==> src/rtl/event_timestamper.sv <==
// ---------------------------------------------------------------------------
// event_timestamper
//
// Purpose:
//   Watches a synchronous event level and, on every rising edge, captures the
//   current value of the free-running timebase counter into a small FIFO.
//   Timestamps are presented first-word-fall-through on a valid/ready stream.
//   A sticky flag records that at least one event was lost because the FIFO
//   was full.
//
// Parameters:
//   CW       width of the timebase count and of each stored timestamp
//   LGDEPTH  log2 of FIFO depth (depth = 2**LGDEPTH), legal range 1..6
//
// Ports:
//   i_clk       system clock, shared with the timebase counter
//   i_rst_n     asynchronous active-low reset
//   i_count     current timebase value
//   i_event     event level, already synchronous to i_clk
//   i_clr       synchronous flush: empties the FIFO and clears o_overflow
//   o_data      timestamp at the FIFO head (0 while empty)
//   o_valid     o_data holds a stored timestamp
//   i_ready     consumer accepts o_data this cycle
//   o_fill      number of stored timestamps, 0..2**LGDEPTH
//   o_overflow  sticky: at least one event was dropped
// ---------------------------------------------------------------------------
module event_timestamper #(
    parameter int CW      = 16,
    parameter int LGDEPTH = 2
) (
    input  logic               i_clk,
    input  logic               i_rst_n,
    input  logic [CW-1:0]      i_count,
    input  logic               i_event,
    input  logic               i_clr,
    output logic [CW-1:0]      o_data,
    output logic               o_valid,
    input  logic               i_ready,
    output logic [LGDEPTH:0]   o_fill,
    output logic               o_overflow
);

    localparam int                 DEPTH     = 1 << LGDEPTH;
    localparam logic [LGDEPTH:0]   FILL_FULL = (LGDEPTH+1)'(DEPTH);
    localparam logic [LGDEPTH:0]   FILL_ONE  = (LGDEPTH+1)'(1);
    localparam logic [LGDEPTH-1:0] PTR_ONE   = LGDEPTH'(1);

    logic [CW-1:0]      mem [DEPTH];
    logic [LGDEPTH-1:0] rd_ptr;
    logic [LGDEPTH-1:0] wr_ptr;
    logic [LGDEPTH:0]   fill;
    logic               overflow;
    logic               ev_q;

    logic push;
    logic pop;
    logic full;
    logic do_write;

    // Rising-edge detect. ev_q resets low, so a level that is already high
    // right after reset release counts as one edge.
    assign push = i_event & ~ev_q;

    // o_valid is a pure function of the registered fill count, so it (and
    // hence pop's effect on outputs) never depends combinationally on i_ready.
    assign o_valid  = (fill != '0);
    assign pop      = o_valid & i_ready;
    assign full     = (fill == FILL_FULL);

    // When full, a simultaneous pop frees the head slot, which is exactly
    // where wr_ptr points, so the new timestamp can be written there.
    assign do_write = push & (~full | pop) & ~i_clr;

    assign o_data     = o_valid ? mem[rd_ptr] : '0;
    assign o_fill     = fill;
    assign o_overflow = overflow;

    // Storage array has no reset; entries outside the fill window are
    // never observed, so stale contents are harmless.
    always_ff @(posedge i_clk) begin
        if (do_write) begin
            mem[wr_ptr] <= i_count;
        end
    end

    // Pointer, fill and flag state. Fill is tracked explicitly rather than
    // derived from the pointers so that full and empty are unambiguous.
    always_ff @(posedge i_clk or negedge i_rst_n) begin
        if (!i_rst_n) begin
            rd_ptr   <= '0;
            wr_ptr   <= '0;
            fill     <= '0;
            overflow <= 1'b0;
            ev_q     <= 1'b0;
        end else begin
            // Edge detector keeps tracking through a clear so a level held
            // high across i_clr does not produce a second push.
            ev_q <= i_event;

            if (i_clr) begin
                rd_ptr   <= '0;
                wr_ptr   <= '0;
                fill     <= '0;
                overflow <= 1'b0;
            end else begin
                if (do_write) begin
                    wr_ptr <= wr_ptr + PTR_ONE;
                end
                if (pop) begin
                    rd_ptr <= rd_ptr + PTR_ONE;
                end

                if (push && !pop && !full) begin
                    fill <= fill + FILL_ONE;
                end else if (pop && !push) begin
                    fill <= fill - FILL_ONE;
                end

                if (push && full && !pop) begin
                    overflow <= 1'b1;
                end
            end
        end
    end

endmodule

==> config.mk <==
export PLATFORM = asap7
export DESIGN_NAME = event_timestamper
export DESIGN_NICKNAME = d
export VERILOG_FILES = /design/src/rtl/event_timestamper.sv
export SDC_FILE = /design/constraint.sdc
export NUM_CORES = 1
export LEC_CHECK = 0
export BUFFER_PORTS_ARGS = -buffer_cell BUFx2_ASAP7_75t_R
export CAP_MARGIN = 20
export CORE_MARGIN = 1
export CORE_UTILIZATION = 59
export CORNER = BC
export DETAILED_ROUTE_END_ITERATION = 8
export PLACE_DENSITY = 0.82
export REMOVE_ABC_BUFFERS = 1
export SYNTH_ARGS = -nofsm -noshare
export SYNTH_HDL_FRONTEND = slang
export SYNTH_SLANG_ARGS = --single-unit
==> constraint.sdc <==
# times in ps, capacitances in fF
create_clock -name i_clk -period 335 [get_ports i_clk]
set_input_delay 100.5 -clock i_clk [delete_from_list [all_inputs] [get_ports i_clk]]
set_output_delay 100.5 -clock i_clk [all_outputs]
set_load 1 [all_outputs]
======== Word-level counts from Yosys, hierarchy flattened ========
Memories as Yosys holds them, arrays and structs flattened.
Cells that the tools add are included.
storage, ports and cells
  register bits ........................... 9
  memories ................................ 1
  RAM bits ................................ 64
  bits of input ports ..................... 21
memory list
  memory  depth  width  rd ports  clocked after Yosys merged registers in  write ports  RTL line  text
  mem     4      16     1         0                                        1            48        logic [CW-1:0] mem [DEPTH];
cells by class
  mux-type cells .......................... 12
  bitwise operators ....................... 8
  $add $sub $neg .......................... 4
  equal/unequal tests ..................... 1
  reduce and logical (&&, ||, !) cells .... 13
operator list
  cell                                                                number
  16-bit 2-to-1 mux                                                   1
  3-bit 2-to-1 mux                                                    3
  2-bit 2-to-1 mux                                                    4
  2-bit nonzero test                                                  3
  3-bit nonzero test                                                  2
  1-bit logical AND                                                   5
  2-bit by 1-bit adder with 2-bit output, second input constant       2
  1-bit bitwise AND                                                   4
  1-bit 2-to-1 mux                                                    4
  3-bit by 1-bit adder with 3-bit output, second input constant       1
  3-bit == test, second input constant                                1
  1-bit zero test                                                     3
  1-bit NOT                                                           3
  3-bit by 1-bit subtractor with 3-bit output, second input constant  1
  1-bit OR                                                            1

======== Longest topological paths before layout ========
Gate-level depths: netlist of run 1.
  depth in word-level cells ............... 7
  depth in mapped cells ................... 7
  depth with buffers taken out ............ 5

======== Least setup slack after synthesis of run 1 ========
Ideal clock, no wire load.
  kind .................................... input port to flip-flop
  from .................................... input i_ready
  to ...................................... memory mem[2][0]
  arrival time ............................ 234.3 ps
  slack ................................... 85.7 ps
  stages .................................. 7
  required time ........................... 320.0 ps
  buffers on the path ..................... 2
  cells stage by stage .................... BUFx2 -> INVx1 -> AO31x2 -> OR4x2 -> BUFx6f -> NAND2x1 -> OA21x2
between the ends
  longest elaborated chain between the ends .. 6
RTL lines
  item                                    RTL line  text
  from (decl)                             38        input logic i_ready,
  1-bit bitwise AND                       67        assign pop = o_valid & i_ready;
  1-bit OR                                72        assign do_write = push & (~full | pop) & ~i_clr;
  1-bit bitwise AND (2 in a row)          72
  1-bit 2-to-1 mux                        81        if (do_write) begin
  1-bit 2-to-1 mux (implied by the code)  82        mem[wr_ptr] <= i_count;
  to (decl)                               48
Every way passes these cells.

======== Worst setup path in the final report of run 1 ========
  from .................................... register fill[1] (netlist: o_fill[1])
  to ...................................... output o_data[0]
between the ends
  longest elaborated chain between the ends .. 2
RTL lines
  item                    RTL line  text
  from (decl)             51        logic [LGDEPTH:0] fill;
  from (signal assigned)  114       fill <= fill + FILL_ONE;
  from (signal assigned)  116       fill <= fill - FILL_ONE;
  3-bit nonzero test      66        assign o_valid = (fill != '0);
  16-bit 2-to-1 mux       74        assign o_data = o_valid ? mem[rd_ptr] : '0;
  to (decl)               36        output logic [CW-1:0] o_data,
Every way passes these cells.

==> results.toml, run 1 <==
[route]
drcViolationCount = 0
wl_um = 811
via_per_inst = 6.539
ant_nets = 0
wl_m3_um = 401
first_iter_violations = 71
wl_m4_um = 67
m2_length_um = 316
vias = 3263
post_drt_wl_per_cell_um = 1.625
first_pass_iters = 3

[placed_design]
place_area_um2 = 54.00
dp_cells = 483
numPortBuffers = 41
gp_congestion = 0.5729
dp_worst_setup_slack_ps = 53.29
dp_hpwl_um = 527.8

[yosys]
synth_top_area_share = 0.3677
synth_top_area_cell = "DFFHQNx1"
synth_compound_area_frac = 0.2410
synth-simple-area-share = 0.2301
syn_avg_cell_area_um2 = 0.1301
synth_flop_cell = "DFFHQNx1"
synth_area_leaders = "DFFHQNx1, NAND2x1, NOR2x1"
yosys_warnings = 1
ys_ff_latch = 73
synth_adder_area_share = 0
synth.distinct_cells = 30
synth_comb_area_leader = "compound AO/OA/AOI/OAI gates"
syn-instance-count = 390
netlist_area_um2 = 50.75
ys_async_sr_fraction = 0.1233
yosys.area_share.xor_xnor = 0.009480
yosysSeqAreaShare = 0.4349

[cts]
htreeDepth = 3
numCtsBuffers = 9
postCtsSetupBuffers = 0
path_clk_slew_ps = 30
tritoncts = "built"
cts_resized = 0
clk_latency_ps = 46
cts-root-buf = "BUFx2"
cts.sinks = 73
hold_buffers = 0
cts_max_path_buffers = 2

[outcome]
outcome = "finished, final reports clean"

[worst_hold_path]
hp-class = "reg2reg"
hold_depth = 2

[sta]
clock_skew_ps = 3.897
maxSlewHeadroom = 0.6372
fmax_mhz = 3129
whs_ps = 46.82
fin_ws_ps = 15.40
maxSlewViolCount = 0
worst_slew_pin_slew_ps = 116.1
setup_viol_count_final = 0
min_period_ps = 319.6
finalHoldViolations = 0
min_period_over_period = 0.9540
tns_ps = 0
rsz0062_at_grt = "no"

[pwr]
finalPower_mw = 1.008
p_leak_nw = 33.89
power_density_nw_per_um2 = 17900
peakVddDrop_mv = 5.111

[global_route]
grt_first_pass_wirelength_um = 1353
gr-total-overflow = 0
grt_max_degree = 66
first_global_vias = 3108
globalRouteTotalUtil = 0.08330

[final_layout]
nets = 447
area_growth_syn_to_layout_pct = 11.00
final_layout_size_suffix_gt1_frac = 0.3295
final_core_utilization = 0.6646
num_antenna_cells = 0
final_area_um2 = 56.34
fin_cells = 499

[die]
fp.dieW_um = 11.27
fp.coreArea_um2 = 84.77
io_pins = 42
dieArea_um2 = 127.1
die_h_um = 11.27
rows = 34
start_util = 0.5987

[setup_path]
crit_required_ps = 235
endpoint_kind = "output port"
reg2reg_depth = 5
worst-setup-path-type = "reg2out"
crit_arrival_ps = 219
cp_max_fo = 20
cp-start-kind = "flop"

[flow_run]
cap_violations = 0
-- sequential cells by signal, indices dropped and copies added, names as in the netlist --
register / flops
mem: 64
wr_ptr: 2
o_overflow: 1
ev_q: 1
rd_ptr: 2
o_fill: 3
-- synthesized netlist by cell type (all sizes together) (3+ instances only) --
| master | number |
|---|---|
| INV | 42 |
| NAND2 | 53 |
| AND5 | 3 |
| OAI21 | 3 |
| DFFHQN | 64 |
| OA211 | 32 |
| AO21 | 48 |
| NOR2 | 49 |
| OA21 | 33 |
| OR3 | 3 |
| XNOR2 | 3 |
| AND3 | 5 |
| BUF | 27 |
| DFFASRHQN | 9 |
| AND2 | 6 |
-- path summary, 6_finish.rpt --
path / start / slack (ps) / to
min in group asynchronous: i_rst_n / 48 / ev_q
setup reg to reg: o_fill[1] / 89 / mem[2][1]
max in group asynchronous: i_rst_n / 273 / wr_ptr[1]
hold reg to reg: mem[2][2] / 47 / mem[2][2]
hold / removal: mem[2][2] / 47 / mem[2][2]
setup / recovery: o_fill[1] / 15 / o_data[0]
-- critical path, cell delays in order (launching register included) --
cell	delay (ps)
DFFASRHQNx1	68
AND2x4	27
NAND2x1	8
BUFx3	29
OA21x2	21
BUFx2	13
-- placed cells by master (no fill, tap or decap), drive strengths merged, types with 5 or more instances in the layout --
cell type   n
AND2        6
AND3        5
AO21       48
BUF        58
DFFASRHQN   9
DFFHQN     64
INV        44
NAND2      53
NOR2       49
OA21       33
OA211      32
TIEHI       9
-- report_power, final --
| group | internal (mW) | switching [mW] | leakage [nW] |
|---|---|---|---|
| registers | 0.420 | 0.0518 | 9.97 |
| clock network | 0.168 | 0.127 | 2.03 |
| logic | 0.144 | 0.0975 | 21.9 |
| total | 0.732 | 0.276 | 33.9 |
-- cell type report --
class                   instances  area [µm²]
fillers                       438       28.43
tie cells                       9      0.3937
well taps                      68       1.983
clock buffers                  14       2.114
inverters                      42       1.852
clock inverters                 2      0.2187
repair buffers                 44       3.310
flip-flops and latches         73       22.07
multi-input cells             247       24.39
-- cells by family (layout without fill, tap and decap cells) --
family,Yosys count,in the layout
AND/OR/NAND/NOR,124,124
AO/OA/AOI/OAI,120,120
flip-flops,73,73
buffers and inverters,69,102
XOR/XNOR,3,3
other,1,9
-- metal layers --
| metal | up-vias | share of wire | global-route usage |
|---|---|---|---|
| M1 | 1346 | - | - |
| M2 | 1726 | 0.39 | 0.1878 |
| M3 | 159 | 0.49 | 0.1693 |
| M4 | 32 | 0.083 | 0.02034 |
| M5 | 0 | 0.032 | 0.02882 |
| M6 | 0 | 0 | 0 |
| M7 | - | 0 | 0 |
Note: power is estimated with default switching activity, not from simulation.
==> inputs of run 2 (changes only) <==
CORE_UTILIZATION = 30   (was 59)
PLACE_DENSITY = default   (was 0.82)
==> results.toml, run 2 (synthesized netlist as in run 1, its figures left out) <==
[cts]
clk_latency_ps = 46
htreeDepth = 3
postCtsSetupBuffers = 0
cts_resized = 0
hold_buffers = 0
cts.sinks = 73
cts-root-buf = "BUFx4"
cts_max_path_buffers = 2
tritoncts = "built"
numCtsBuffers = 9
path_clk_slew_ps = 16

[setup_path]
r2r_end = "mem[2][12]"
worst-setup-path-type = "reg2out"
cp_cell_sequence = "BUFx6f, OA211x2, OA21x2, BUFx2"
crit_arrival_ps = 235
cp-start-kind = "flop"
rr_startpoint = "o_fill[0]"
r2r_slack_ps = 106
reg2reg_depth = 5
crit_required_ps = 235
endpoint_kind = "output port"
cp_max_fo = 65
slowest_delay_ps = 48
cp_slowest_cell = "OA211x2"

[global_route]
gr-total-overflow = 0
grt_max_degree = 66
grt_first_pass_wirelength_um = 1464
first_global_vias = 3022
globalRouteTotalUtil = 0.05049

[placed_design]
numPortBuffers = 41
gp_congestion = 0.5079
dp_hpwl_um = 596.5
place_area_um2 = 54.82

[final_layout]
area_growth_syn_to_layout_pct = 11.89
layout_commonest_cell = "DFFHQNx1"
nets = 449
num_antenna_cells = 0
final_core_utilization = 0.3453
final_layout_size_suffix_gt1_frac = 0.3326
final_cell_mix = "DFFHQNx1, NAND2x1, NOR2x1"
largest_register_ffs = 64
regMostFlops = "mem"
final_area_um2 = 56.79

[sta]
finalHoldViolations = 0
worst_slew_pin_slew_ps = 142.2
clock_skew_ps = 2.967
whs_ps = 46.05
fin_ws_ps = -0.4530
fmax_mhz = 2981
min_period_ps = 335.5
maxSlewViolCount = 0
setup_viol_count_final = 2
min_period_over_period = 1.001
rsz0062_at_grt = "no"
maxSlewHeadroom = 0.5555

[outcome]
failed_checks = "negative setup slack"
outcome = "complete, but fails checks"

[die]
fp.dieW_um = 15.01
dieArea_um2 = 225.2
start_util = 0.3086
rows = 47
io_pins = 42
die_h_um = 15.01
fp.coreArea_um2 = 164.5

[flow_run]
cap_violations = 0

[route]
first_pass_iters = 2
via_per_inst = 6.154
drcViolationCount = 0
first_iter_violations = 114
ant_nets = 0
wl_m3_um = 415
wl_m4_um = 57
post_drt_wl_per_cell_um = 1.704
vias = 3243
wl_um = 898
m2_length_um = 383

[worst_hold_path]
hold_depth = 2
min_from = "mem[2][2]"
min_to = "mem[2][2]"
hp-class = "reg2reg"

[pwr]
p_leak_nw = 33.65
peakVddDrop_mv = 2.900
power_density_nw_per_um2 = 16760
[run 2: metal layers]
metal  vias up  part of all wire  GRT usage
M4          34             0.063    0.01775
M2        1751              0.43     0.1152
M5           0             0.047    0.02298
M6           0                 0          0
M3         108              0.46    0.09236
M1        1350                 -          -
M7           -                 0          0
[run 2: power breakdown]
| part | switching (mW) | internal (mW) |
|---|---|---|
| clock network | 0.112 | 0.124 |
| logic | 0.0980 | 0.145 |
| registers | 0.0514 | 0.421 |
[run 2: through the flow]
stage | instances | setup TNS, ps | total power, mW | worst slack, ps
2_1_floorplan | 371 | -231.9 | 0.6864 | -14.49
6_report | 527 | -0.7652 | 0.9520 | -0.4530
4_1_cts | 525 | 0 | 0.9591 | 3.274
5_1_grt | 527 | 0 | 0.9864 | 0.6327
3_5_place_dp | 509 | 0 | 0.7280 | 51.80
3_3_place_gp | 509 | 0 | 0.7251 | 54.16
[run 2: layout make-up]
class	instances	area, µm²
clock inverter	1	0.07290
multi-input combinational	247	24.39
fill	768	107.7
tie	9	0.3937
timing repair buffer	46	3.543
sequential	73	22.07
inverter	42	1.852
tap	94	2.741
clock buffer	15	1.720
[run 2: worst max-delay path by stage]
stage                     startpoint         to  slack [ps]  cells after the start
after floorplan            rd_ptr[0]  o_data[0]         -14                      2
after detailed placement     i_ready  mem[2][5]          52                      6
final                      rd_ptr[0]  o_data[7]        -0.5                      4
after CTS                  o_fill[1]  o_data[2]           3                      5
after global routing       o_fill[0]  o_data[2]         0.6                      5
after global placement       i_ready  mem[2][9]          54                      6
[run 2: critical path, delay by kind of cell (launching register included)]
family | cells | cell delay (ps)
compound gates | 2 | 66
buf+inv | 2 | 37
flops | 1 | 43
